--- src/rtl/round_sequencer.sv ---
// rtl/round_sequencer.sv - play-round scheduler: countdown, scroll step ticks, result hold
// Optional PLAY/PAUSE toggling on pause_btn rising edges is built when ROUND_PAUSE_EN is defined.
module round_sequencer #(
  parameter int unsigned STEP_DIV        = 1000,
  parameter int unsigned COUNTDOWN_STEPS = 3,
  parameter int unsigned RESULT_HOLD     = 64
) (
  input  logic        clk,
  input  logic        rst,
  input  logic        start,
  input  logic [1:0]  song_id,
  input  logic        finish_in,
  input  logic        abort,
  input  logic        pause_btn,
  output logic [2:0]  phase,
  output logic [1:0]  song_latched,
  output logic [1:0]  countdown,
  output logic        step_tick,
  output logic [15:0] step_count,
  output logic        score_clr
);
  localparam int unsigned DIV_W  = (STEP_DIV > 1) ? $clog2(STEP_DIV) : 1;
  localparam int unsigned HOLD_W = (RESULT_HOLD > 1) ? $clog2(RESULT_HOLD) : 1;
  localparam logic [1:0]        CD_INIT   = 2'(COUNTDOWN_STEPS);
  localparam logic [HOLD_W-1:0] HOLD_LAST = HOLD_W'(RESULT_HOLD - 1);

  typedef enum logic [2:0] {
    IDLE      = 3'd0,
    COUNTDOWN = 3'd1,
    PLAY      = 3'd2,
    RESULT    = 3'd3,
    PAUSE     = 3'd4
  } phase_e;

  phase_e            phase_q, phase_d;
  logic [1:0]        song_q, song_d;
  logic [1:0]        countdown_q, countdown_d;
  logic              step_tick_q, step_tick_d;
  logic [15:0]       step_count_q, step_count_d;
  logic              score_clr_q, score_clr_d;
  logic [DIV_W-1:0]  div_cnt_q, div_cnt_d;
  logic [HOLD_W-1:0] hold_cnt_q, hold_cnt_d;

  logic [31:0] period;
  logic        div_last;
  logic        pause_edge;

  assign period   = STEP_DIV >> song_q;
  assign div_last = (32'(div_cnt_q) == period - 32'd1);

`ifdef ROUND_PAUSE_EN
  logic pause_prev_q;

  always_ff @(posedge clk) begin
    if (rst) pause_prev_q <= 1'b0;
    else     pause_prev_q <= pause_btn;
  end

  assign pause_edge = pause_btn & ~pause_prev_q;
`else
  logic unused_pause_btn;
  assign unused_pause_btn = pause_btn;
  assign pause_edge       = 1'b0;
`endif

  always_ff @(posedge clk) begin
    if (rst) begin
      phase_q      <= IDLE;
      song_q       <= 2'd0;
      countdown_q  <= 2'd0;
      step_tick_q  <= 1'b0;
      step_count_q <= 16'd0;
      score_clr_q  <= 1'b0;
      div_cnt_q    <= '0;
      hold_cnt_q   <= '0;
    end else begin
      phase_q      <= phase_d;
      song_q       <= song_d;
      countdown_q  <= countdown_d;
      step_tick_q  <= step_tick_d;
      step_count_q <= step_count_d;
      score_clr_q  <= score_clr_d;
      div_cnt_q    <= div_cnt_d;
      hold_cnt_q   <= hold_cnt_d;
    end
  end

  always_comb begin
    phase_d = phase_q;
    case (phase_q)
      IDLE: begin
        if (start && song_id != 2'd3) phase_d = COUNTDOWN;
      end
      COUNTDOWN: begin
        if (abort)                              phase_d = IDLE;
        else if (div_last && countdown_q == 2'd1) phase_d = PLAY;
      end
      PLAY: begin
        if (abort)           phase_d = IDLE;
        else if (finish_in)  phase_d = RESULT;
        else if (pause_edge) phase_d = PAUSE;
      end
      PAUSE: begin
        if (abort)           phase_d = IDLE;
        else if (finish_in)  phase_d = RESULT;
        else if (pause_edge) phase_d = PLAY;
      end
      RESULT: begin
        // A start here only dismisses the result screen; it never opens a round.
        if (abort || start)                         phase_d = IDLE;
        else if (div_last && hold_cnt_q == HOLD_LAST) phase_d = IDLE;
      end
      default: phase_d = IDLE;
    endcase
  end

  always_comb begin
    song_d       = song_q;
    countdown_d  = countdown_q;
    step_tick_d  = 1'b0;
    step_count_d = step_count_q;
    score_clr_d  = 1'b0;
    div_cnt_d    = div_cnt_q;
    hold_cnt_d   = hold_cnt_q;
    case (phase_q)
      IDLE: begin
        div_cnt_d = '0;
        if (phase_d == COUNTDOWN) begin
          song_d       = song_id;
          countdown_d  = CD_INIT;
          step_count_d = 16'd0;
          score_clr_d  = 1'b1;
        end
      end
      COUNTDOWN: begin
        div_cnt_d = div_last ? '0 : div_cnt_q + 1'b1;
        if (div_last) countdown_d = countdown_q - 2'd1;
      end
      PLAY: begin
        if (phase_d == PLAY) begin
          div_cnt_d = div_last ? '0 : div_cnt_q + 1'b1;
          if (div_last) begin
            step_tick_d = 1'b1;
            if (step_count_q != 16'hFFFF) step_count_d = step_count_q + 16'd1;
          end
        end else if (phase_d != PAUSE) begin
          div_cnt_d = '0;
        end
      end
      PAUSE: begin
        if (phase_d != PLAY && phase_d != PAUSE) div_cnt_d = '0;
      end
      RESULT: begin
        if (phase_d == RESULT) begin
          div_cnt_d = div_last ? '0 : div_cnt_q + 1'b1;
          if (div_last) hold_cnt_d = hold_cnt_q + 1'b1;
        end else begin
          div_cnt_d = '0;
        end
      end
      default: div_cnt_d = '0;
    endcase
    if (phase_d == RESULT && phase_q != RESULT) hold_cnt_d = '0;
    if (phase_d == IDLE && phase_q != IDLE)     countdown_d = 2'd0;
  end

  assign phase        = phase_q;
  assign song_latched = song_q;
  assign countdown    = countdown_q;
  assign step_tick    = step_tick_q;
  assign step_count   = step_count_q;
  assign score_clr    = score_clr_q;
endmodule

--- config.mk ---
export PLATFORM = ihp-sg13g2
export DESIGN_NAME = round_sequencer
export DESIGN_NICKNAME = d
export VERILOG_FILES = /design/src/rtl/round_sequencer.sv
export SDC_FILE = /design/constraint.sdc
export NUM_CORES = 1
export LEC_CHECK = 0
export BUFFER_PORTS_ARGS = -buffer_cell sg13g2_buf_1
export CORE_ASPECT_RATIO = 2
export CORE_MARGIN = 20
export CORE_UTILIZATION = 59
export CTS_BUF_LIST = sg13g2_buf_16
export DETAILED_ROUTE_END_ITERATION = 12
export HOLD_SLACK_MARGIN = 0.1
export PLACE_DENSITY = 0.82
export SLEW_MARGIN = 10
export SYNTH_ARGS = -nofsm -noshare
export SYNTH_HDL_FRONTEND = slang
export SYNTH_SLANG_ARGS = --single-unit
--- constraint.sdc ---
create_clock -name clk -period 1.5 [get_ports clk]
set_input_delay 0.3 -clock clk [delete_from_list [all_inputs] [get_ports clk]]
set_output_delay 0.3 -clock clk [all_outputs]
set_load 0.05 [all_outputs]
==> results of run 1 <==
==> timing repair <==
item / CTS / global route
endpoints found under the setup margin: 0 / 25
hold buffers: 0 / 0
resized for setup: 0 / 13
setup buffers: 0 / 5
==> path summary, 6_finish.rpt <==
check | from | endpoint | slack, ns | cells past startpoint
setup / recovery | phase[1] | step_count[1] | 0.04 | 7
hold / removal | hold_cnt_q[5] | hold_cnt_q[5] | 0.30 | 2
setup reg to reg | phase[1] | step_count[1] | 0.04 | 7
hold reg to reg | hold_cnt_q[5] | hold_cnt_q[5] | 0.30 | 2
==> sequential cells by signal, summed over array words and instances (netlist names) <==
register      cells
countdown         2
hold_cnt_q        6
phase             3
step_tick         1
step_count       16
score_clr         1
div_cnt_q        10
song_latched      2
==> layout make-up <==
cell class | count | area, µm² | share of cell area, %
clock buffer | 9 | 408.2 | 6.981
clock inverter | 7 | 38.10 | 0.6516
inverter | 24 | 130.6 | 2.234
multi-input combinational | 234 | 2399 | 41.02
sequential | 41 | 2019 | 34.53
tie | 41 | 297.6 | 5.088
timing repair buffer | 68 | 555.2 | 9.494
==> cells by family after synthesis <==
logic type / synth area share, %
other cells: 0.1551
xor+xnor: 4.341
buf+inv: 5.931
flops: 42.91
compound gates: 14.72
mux: 0.3876
simple gates: 31.55
==> critical path, cell delays in order, from the launching register on <==
cell and delay (ns):
dfrbpq_1 0.27, nor2b_1 0.19, nand3b_1 0.17, or2_1 0.15, nor4_2 0.20, buf_4 0.19
a22oi_1 0.11, o21ai_1 0.06
==> power groups by stage <==
stage               sequential, µW  combinational [µW]  clock, µW
floorplan                     1600                 100          0
global placement              1560                 201          0
detailed placement            1560                 204          0
CTS                           1550                 207       1260
global route                  1550                 233       1310
finish                        1550                 211       1250
==> layout by cell type (no fill, tap or decap), types with 6 or more instances in the layout <==
| master | n |
|---|---|
| a21oi_2 | 9 |
| nor3_1 | 9 |
| o21ai_1 | 23 |
| nand3_1 | 8 |
| and2_1 | 10 |
| xnor2_1 | 9 |
| dfrbpq_1 | 35 |
| buf_1 | 59 |
| a22oi_1 | 9 |
| tiehi | 41 |
| nor2b_1 | 6 |
| inv_1 | 31 |
| nand4_1 | 11 |
| nor2_1 | 36 |
| nand2_1 | 25 |
| a21o_1 | 6 |
| a21oi_1 | 13 |
| dfrbpq_2 | 6 |
| buf_16 | 9 |
| nand2b_1 | 13 |
==> through the flow <==
| stage | total power, µW | cells | utilization, % | setup WS (ns) | instance area [µm²] |
|---|---|---|---|---|---|
| 3_3_place_gp | 1759 | 403 | 70.58 | 0.07168 | 5327 |
| 5_1_grt | 3100 | 424 | 77.48 | -0.03773 | 5848 |
| 2_1_floorplan | 1699 | 349 | - | 0.01955 | 4971 |
| 4_1_cts | 3021 | 419 | 76.49 | 0.01105 | 5773 |
| 6_report | 3016 | 424 | 77.48 | 0.04484 | 5848 |
| 3_5_place_dp | 1763 | 403 | 70.58 | 0.02787 | 5327 |
==> layer usage <==
metal	share of wire [%]	routed length, µm	GRT usage, %
Metal5	0	0	0
Metal4	8.6	833	1.007
Metal3	30	2946	8.586
Metal2	61	5892	26.21
==> reports/metrics.cfg, run 1 <==
[critical_path]
cp_data_arrival_time_ns=1.49
endpoint_kind=flop
worstSetupPathType=flop to flop
startpoint_type=flop
required_ns=1.53
cp_max_fo=8

[sta]
slew_headroom_pct=88.91
drv_fanout=0
final-setup-viol-count=0
hold_ws_ns=0.2964
clock.fmax_mhz=687.2
period_needed_ns=1.455
post-route-period-util_pct=97.01
finalSetupTns_ns=0
hold_viol=0
tightest_slew_ns=0.2781
slew_violations=0
fin_skew_ns=0.001924

[drt]
drtPass1Iterations=4
drtIter0Drc=257
routed_wl_um=9673
via_count=2528
drcViolationCount=0
wl_per_cell_um=22.81
avgViaCountPerCell=5.962
antenna_left=0

[floorplanning]
start_util_pct=62.02
die_y_um=166.0
tap_cells=0
ioPinCount=33
die_area_um2=17090
die_x_um=103.0
core_um2=7548
rows=32

[pwr]
internal_power_uw=2476
ir_drop_v=0.005449
clkPwrFrac_pct=41.6
power_density_nw_per_um2=515.7
pwr-share-seq_pct=51.4
power_frac_comb_pct=7.0
total_leakage_power_uw=0.1364
swShare_pct=17.88
power.net_switching_uw=539.3

[final_layout]
syn_to_final_growth_pct=24.92
fillCellCount=347
drive_gt1_share_pct=10.38
insertedDiodeCount=0
fin_nets=427

[job]
cap_violations=0

[placement]
place_congestion=0.4833
dp.final_hpwl_um=7212
portBuffers=31

[grt]
gr-total-overflow=0
antenna_found_initial=0
grt_use_total_pct=8.341
grt_pass1_wl_um=15620
grt_pass1_vias=2450
grt_max_degree=9

[clock_tree]
cts_tree=done
clock-root-buffer=buf_16
clock-sinks=41
clk_latency_ns=0.16
clockBufferDepth=2
numCtsBuffers=9
h-tree-depth=3
clk_pin_slew_ns=0.02

[min_path]
min_path_type=flop to flop

[yosys]
synth_seq_area_share_pct=42.91
yosys-top-cells-area=dfrbpq_1, nor2_1, o21ai_1
ys_warn_count=1
synth_top_area_cell=dfrbpq_1
yosys_most_used_dff=dfrbpq_1
syn_avg_cell_area_um2=15.15
synth_common_cells=dfrbpq_1, nor2_1, nand2_1, inv_1, o21ai_1
synth_top_cell_area_share_pct=42.91
synth.most_common_cell=dfrbpq_1
synth-seq-cells=41
syn_inst=309
syn-cell-area_um2=4681
synth_cell_types=34

[outcome]
outcome=complete, no violations

Power figures use the tool's default switching activity.
==> run 2, diff against run 1 <==
--- a/config.mk
+++ b/config.mk
@@ -6,7 +6,7 @@
 export NUM_CORES = 1
 export LEC_CHECK = 0
 export BUFFER_PORTS_ARGS = -buffer_cell sg13g2_buf_1
-export CORE_ASPECT_RATIO = 2
+export CORE_ASPECT_RATIO = 0.9
 export CORE_MARGIN = 20
 export CORE_UTILIZATION = 59
 export CTS_BUF_LIST = sg13g2_buf_16
==> run 2 against run 1 <==
Against the previous run: critical endpoint is now step_count[11]; flip-flop and latch count did not move; critical path depth increased by 1; maximum frequency increased by 3.3%; largest power group unchanged; highest routed layer unchanged; final cell count is 0.47% higher; register-to-register slack improved by 0.05 ns; non-clock buffer count up 2; first-iteration DRC count down 38%; clock power hardly changed; cell area down 0.28%; worst setup slack better by 0.047 ns; hold slack got worse by 0.015 ns; sequential share of layout area barely moved.
==> reports/metrics.cfg, run 2 (synthesis results as in run 1) <==
[outcome]
outcome=complete, no violations  ; unchanged

[grt]
grt_use_total_pct=7.756  ; was 8.341%
grt_pass1_vias=2431  ; was 2,450
grt_pass1_wl_um=14720  ; was 15,620 µm
gr-total-overflow=0  ; unchanged
grt_max_degree=9  ; unchanged
antenna_found_initial=0  ; unchanged

[clock_tree]
numCtsBuffers=9  ; unchanged
clock-root-buffer=buf_16  ; unchanged
hold_buffers=0  ; unchanged
clockBufferDepth=2  ; unchanged
h-tree-depth=3  ; unchanged
clk_latency_ns=0.16  ; about the same
clock-sinks=41  ; unchanged
cts_tree=done  ; unchanged
clk_pin_slew_ns=0.02  ; about the same

[pwr]
ir_drop_v=0.006761  ; was 0.005449 V
total_leakage_power_uw=0.1331  ; was 0.1364 µW
power_density_nw_per_um2=513.5  ; was 515.7 nW/µm²

[final_layout]
layout_commonest_cell=buf_1  ; unchanged
fillCellCount=322  ; was 347
fin_nets=429  ; was 427
insertedDiodeCount=0  ; unchanged
most-common-layout-cells=buf_1, tiehi, dfrbpq_1  ; was buf_1, tiehi, nor2_1
syn_to_final_growth_pct=24.57  ; was 24.92%
final_util_pct=78.49  ; was 77.48%
largest_reg_flops=16  ; unchanged
drive_gt1_share_pct=8.920  ; was 10.38%
postLayoutCellArea_um2=5831  ; was 5848 µm²

[floorplanning]
ioPinCount=33  ; unchanged
die_area_um2=16670  ; was 17,090 µm²
die_x_um=133.9  ; was 103.0 µm
die_y_um=124.5  ; was 166.0 µm
core_um2=7430  ; was 7548 µm²
rows=21  ; was 32
start_util_pct=63.00  ; was 62.02%
tap_cells=0  ; unchanged

[sta]
fin_skew_ns=0.002002  ; was 0.001924 ns
drv_fanout=0  ; unchanged
clock.fmax_mhz=710.2  ; was 687.2 MHz
rsz0062_at_grt=false
slew_headroom_pct=90.04  ; was 88.91%
hold_viol=0  ; unchanged
finalSetupTns_ns=0  ; unchanged
period_needed_ns=1.408  ; was 1.455 ns
final-setup-viol-count=0  ; unchanged
tightest_slew_ns=0.2498  ; was 0.2781 ns
slew_violations=0  ; unchanged
post-route-period-util_pct=93.87  ; was 97.01%

[critical_path]
crit_chain=xnor2_1 -> and4_1 -> o21ai_1 -> buf_2 -> nor4_2 -> buf_8 -> nand4_1 -> a22oi_1  ; was nor2b_1 -> nand3b_1 -> or2_1 -> nor4_2 -> buf_4 -> a22oi_1 -> o21ai_1
endpoint_kind=flop  ; unchanged
cpMaxStageDelayCell=dfrbpq_2  ; was dfrbpq_1
r2r_cells=8  ; was 7
worstSetupPathType=flop to flop  ; unchanged
crit_path_max_incr_delay_ns=0.22  ; was 0.27 ns
required_ns=1.53  ; about the same
startpoint_type=flop  ; unchanged
cp_data_arrival_time_ns=1.44  ; was 1.49 ns
cp_max_fo=8  ; unchanged

[drt]
antenna_left=0  ; unchanged
route.metal4.wl_um=298  ; was 833 µm
avgViaCountPerCell=5.594  ; was 5.962
drtIter0Drc=160  ; was 257
drcViolationCount=0  ; unchanged
wl_metal3_um=3602  ; was 2946 µm
drtPass1Iterations=4  ; unchanged
highest_layer=Metal4  ; unchanged
via_count=2383  ; was 2,528
wl_per_cell_um=20.54  ; was 22.81 µm
wl_metal2_um=4850  ; was 5892 µm
routed_wl_um=8751  ; was 9673 µm

[placement]
placed_cell_area_um2=5365  ; was 5327 µm²
place_congestion=0.4820  ; was 0.4833
dp.final_hpwl_um=6863  ; was 7212 µm
portBuffers=31  ; unchanged

[min_path]
min_path_type=flop to flop  ; unchanged
hold_path_depth=2  ; unchanged

[job]
cap_violations=0  ; unchanged

-- run 2: cell types whose count changed in the layout (fill, tap and decap cells not counted), sizes merged --
| cell | previous run | this run |
|---|---|---|
| buf | 77 | 79 |
-- run 2: metrics by stage --
stage | total power (µW) | std cells | hold WS (ns) | setup slack, ns
after global placement | 1747 | 409 | 0.2753 | 0.08813
final | 2994 | 426 | 0.2810 | 0.09192
after global routing | 3076 | 426 | 0.3083 | 0.001347
after CTS | 3007 | 425 | 0.2812 | 0.03015
after detailed placement | 1752 | 409 | 0.2747 | 0.05487
after floorplan | 1699 | 349 | 0.2606 | 0.01955
-- run 2: path summary, 6_finish.rpt --
check,slack (ns),startpoint,to
max,0.09,div_cnt_q[0],step_count[11]
min,0.28,hold_cnt_q[5],hold_cnt_q[5]
max reg2reg,0.09,div_cnt_q[0],step_count[11]
min reg2reg,0.28,hold_cnt_q[5],hold_cnt_q[5]
-- run 2: timing repair --
action	4_1_cts	5_1_grt
gates resized for setup	0	5
setup endpoints to repair	0	19
setup buffers	0	1
-- run 2: metal layers --
layer   global-route usage, %  vias up
Metal1                      -     1302
Metal2                  20.42     1017
Metal3                  11.65       64
Metal4                      0        0
Metal5                      0        -
-- run 2: worst max-delay path, delay by kind of cell (launching register included) --
family	cells	cell delay [ns]
AOI/OAI and AO/OA	2	0.20
and+or+nand+nor	3	0.50
DFF	1	0.22
buffers and inverters	2	0.24
xor gates and xnor gates	1	0.13
-- run 2: power breakdown --
group	switching (µW)	internal [µW]	total, µW
combinational	141	59.2	200
sequential	21.0	1520	1540
clock	365	885	1250
-- run 2: final cells by class --
class	instances	area [µm²]	area share (%)
multi-input cells	234	2391	41.01
repair buffers	70	551.6	9.459
clock inverters	7	38.10	0.6534
flip-flops and latches	41	2014	34.54
inverters	24	130.6	2.240
clock buffers	9	408.2	7.001
tie cells	41	297.6	5.103
==> run 3, diff against run 2 <==
--- a/config.mk
+++ b/config.mk
@@ -5,6 +5,7 @@
 export SDC_FILE = /design/constraint.sdc
 export NUM_CORES = 1
 export LEC_CHECK = 0
+export ABC_CLOCK_PERIOD_IN_PS = 1300
 export BUFFER_PORTS_ARGS = -buffer_cell sg13g2_buf_1
 export CORE_ASPECT_RATIO = 0.9
 export CORE_MARGIN = 20
@@ -12,6 +13,7 @@
 export CTS_BUF_LIST = sg13g2_buf_16
 export DETAILED_ROUTE_END_ITERATION = 12
 export HOLD_SLACK_MARGIN = 0.1
+export MAX_ROUTING_LAYER = Metal4
 export PLACE_DENSITY = 0.82
 export SLEW_MARGIN = 10
 export SYNTH_ARGS = -nofsm -noshare
==> constraint.sdc (replaced) <==
create_clock -name clk -period 1.3 [get_ports clk]
set_input_delay 0.26 -clock clk [delete_from_list [all_inputs] [get_ports clk]]
set_output_delay 0.26 -clock clk [all_outputs]
set_load 0.05 [all_outputs]
==> run 3 against run 2 <==
Against the previous run: the flow now finishes with violations (negative setup slack); first-iteration DRC count increased by 30%; register-to-register slack worse by 0.21 ns; power up 17%; via count rose by 15%; die area is the same; worst setup slack worse by 0.21 ns; maximum frequency shrank 0.82%; clock skew increased by 0.0020 ns; clock power grew 15%; combinational power up 33%.
==> reports/metrics.cfg, run 3 (synthesis results as in run 1) <==
[floorplanning]
ioPinCount=33  ; unchanged
tap_cells=0  ; unchanged
core_um2=7430  ; unchanged
die_y_um=124.5  ; unchanged
die_area_um2=16670  ; unchanged
rows=21  ; unchanged
die_x_um=133.9  ; unchanged
start_util_pct=63.00  ; unchanged

[sta]
tightest_slew_ns=0.2490  ; was 0.2498 ns
rsz0062_at_grt=true  ; was false
post-route-period-util_pct=109.2  ; was 93.87%
setup_slack_ns=-0.1197  ; was 0.09192 ns
hold_viol=0  ; unchanged
hold_ws_ns=0.2834  ; was 0.2810 ns
final-setup-viol-count=22  ; was 0
clock.fmax_mhz=704.4  ; was 710.2 MHz
fin_skew_ns=0.004020  ; was 0.002002 ns
slew_headroom_pct=90.07  ; was 90.04%
drv_fanout=0  ; unchanged
slew_violations=0  ; unchanged
period_needed_ns=1.420  ; was 1.408 ns

[clock_tree]
clock-sinks=41  ; unchanged
clock-root-buffer=buf_16  ; unchanged
h-tree-depth=3  ; unchanged
clk_pin_slew_ns=0.02  ; about the same
numCtsBuffers=9  ; unchanged
clockBufferDepth=2  ; unchanged
clk_latency_ns=0.16  ; about the same
cts_tree=done  ; unchanged

[critical_path]
crit-reg2reg-launch=song_latched[1]  ; was div_cnt_q[0]
required_ns=1.33  ; was 1.53 ns
cp_max_fo=8  ; unchanged
endpoint_kind=flop  ; unchanged
cp_data_arrival_time_ns=1.45  ; was 1.44 ns
worstSetupPathType=flop to flop  ; unchanged
startpoint_type=flop  ; unchanged
crit_start=song_latched[1]  ; was div_cnt_q[0]

[pwr]
power.net_switching_uw=622.6  ; was 526.8 µW
power_density_nw_per_um2=547.0  ; was 513.5 nW/µm²
clkPwrFrac_pct=41.2  ; was 41.7%
ir_drop_v=0.005797  ; was 0.006761 V
pwr-share-seq_pct=51.2  ; was 51.6%
total_leakage_power_uw=0.1133  ; was 0.1331 µW
power_frac_comb_pct=7.6  ; was 6.7%
internal_power_uw=2871  ; was 2468 µW
swShare_pct=17.82  ; was 17.59%

[final_layout]
layout_commonest_cell=buf_1  ; unchanged
fin_nets=476  ; was 429
multiInputGateArea_um2=2471  ; was 2391 µm²
most-common-layout-cells=buf_1, tiehi, nor2_1  ; was buf_1, tiehi, dfrbpq_1
final_util_pct=85.96  ; was 78.49%
seqCellArea_um2=2045  ; was 2014 µm²
fillCellCount=260  ; was 322
syn_to_final_growth_pct=36.43  ; was 24.57%
insertedDiodeCount=0  ; unchanged
largest_reg_flops=16  ; unchanged
postLayoutCellArea_um2=6387  ; was 5831 µm²
drive_gt1_share_pct=16.70  ; was 8.920%

[grt]
grt_use_total_pct=11.48  ; was 7.756%
grt_pass1_wl_um=15420  ; was 14,720 µm
grt_pass1_vias=2583  ; was 2,431
grt_max_degree=9  ; unchanged
antenna_found_initial=0  ; unchanged
gr-total-overflow=0  ; unchanged

[drt]
drtIter0Drc=208  ; was 160
routed_wl_um=10280  ; was 8751 µm
antenna_left=0  ; unchanged
wl_metal2_um=5536  ; was 4850 µm
drtPass1Iterations=4  ; unchanged
wl_per_cell_um=21.74  ; was 20.54 µm
via_count=2752  ; was 2,383
highest_layer=Metal4  ; unchanged
avgViaCountPerCell=5.818  ; was 5.594
drcViolationCount=0  ; unchanged
wl_metal3_um=3915  ; was 3602 µm
route.metal4.wl_um=831  ; was 298 µm

[outcome]
outcome=finished, violations left  ; was complete, no violations
failed_checks=negative setup slack

[placement]
placed_cell_area_um2=5672  ; was 5365 µm²
dp.final_hpwl_um=7130  ; was 6863 µm
post-place-ws_ns=-0.08773  ; was 0.05487 ns
place_congestion=0.5804  ; was 0.4820
portBuffers=31  ; unchanged

[job]
cap_violations=0  ; unchanged

[min_path]
hold_start=hold_cnt_q[5]  ; unchanged
min_path_type=flop to flop  ; unchanged

run 3: per-stage QoR:
stage / total power [µW] / TNS [ns] / cells
detailed placement: 2043 / -1.127 / 438
floorplan: 1967 / -0.3860 / 349
CTS: 3493 / -0.4140 / 459
global route: 3572 / -3.898 / 473
finish: 3494 / -1.661 / 473
global placement: 2037 / -0.2555 / 438
run 3: layer usage:
layer	vias to the layer above	global-route usage, %
Metal1	1390	-
Metal2	1221	22.75
Metal3	141	11.37
Metal4	0	0.3370
Metal5	-	-
run 3: worst paths after layout:
check,endpoint,cells past startpoint,slack [ns]
worst max-delay path,step_count[3],10,-0.12
worst min-delay path,hold_cnt_q[5],2,0.28
worst max register to register,step_count[3],10,-0.12
worst min register to register,hold_cnt_q[5],2,0.28
run 3: worst max-delay path, stage by stage (launching register included):
cell and delay (ns):
dfrbpq_2 0.19, buf_2 0.08, nor2b_1 0.06, a221oi_1 0.12, buf_8 0.12, or2_1 0.11
nor4_2 0.21, buf_8 0.14, buf_8 0.07, nand2b_1 0.07, a22oi_1 0.09
run 3: power groups by stage:
stage	combinational, µW	sequential (µW)	clock [µW]
5_1_grt	286	1790	1490
4_1_cts	253	1790	1450
3_5_place_dp	245	1800	0
3_3_place_gp	239	1800	0
2_1_floorplan	116	1850	0
6_report	266	1790	1440
run 3: cell type report:
class / instances / share of cell area (%)
Clock buffer: 9 / 6.392
Clock inverter: 7 / 0.5966
Multi-Input combinational cell: 234 / 38.69
Inverter: 24 / 2.045
Sequential cell: 41 / 32.02
Timing Repair Buffer: 117 / 15.60
Tie cell: 41 / 4.659
run 3: repair_timing:
action                     CTS  global route
gates resized for setup     12            13
pin swaps                   14            28
setup endpoints to repair   26            37
hold buffers                 0             0
setup buffers                5            15
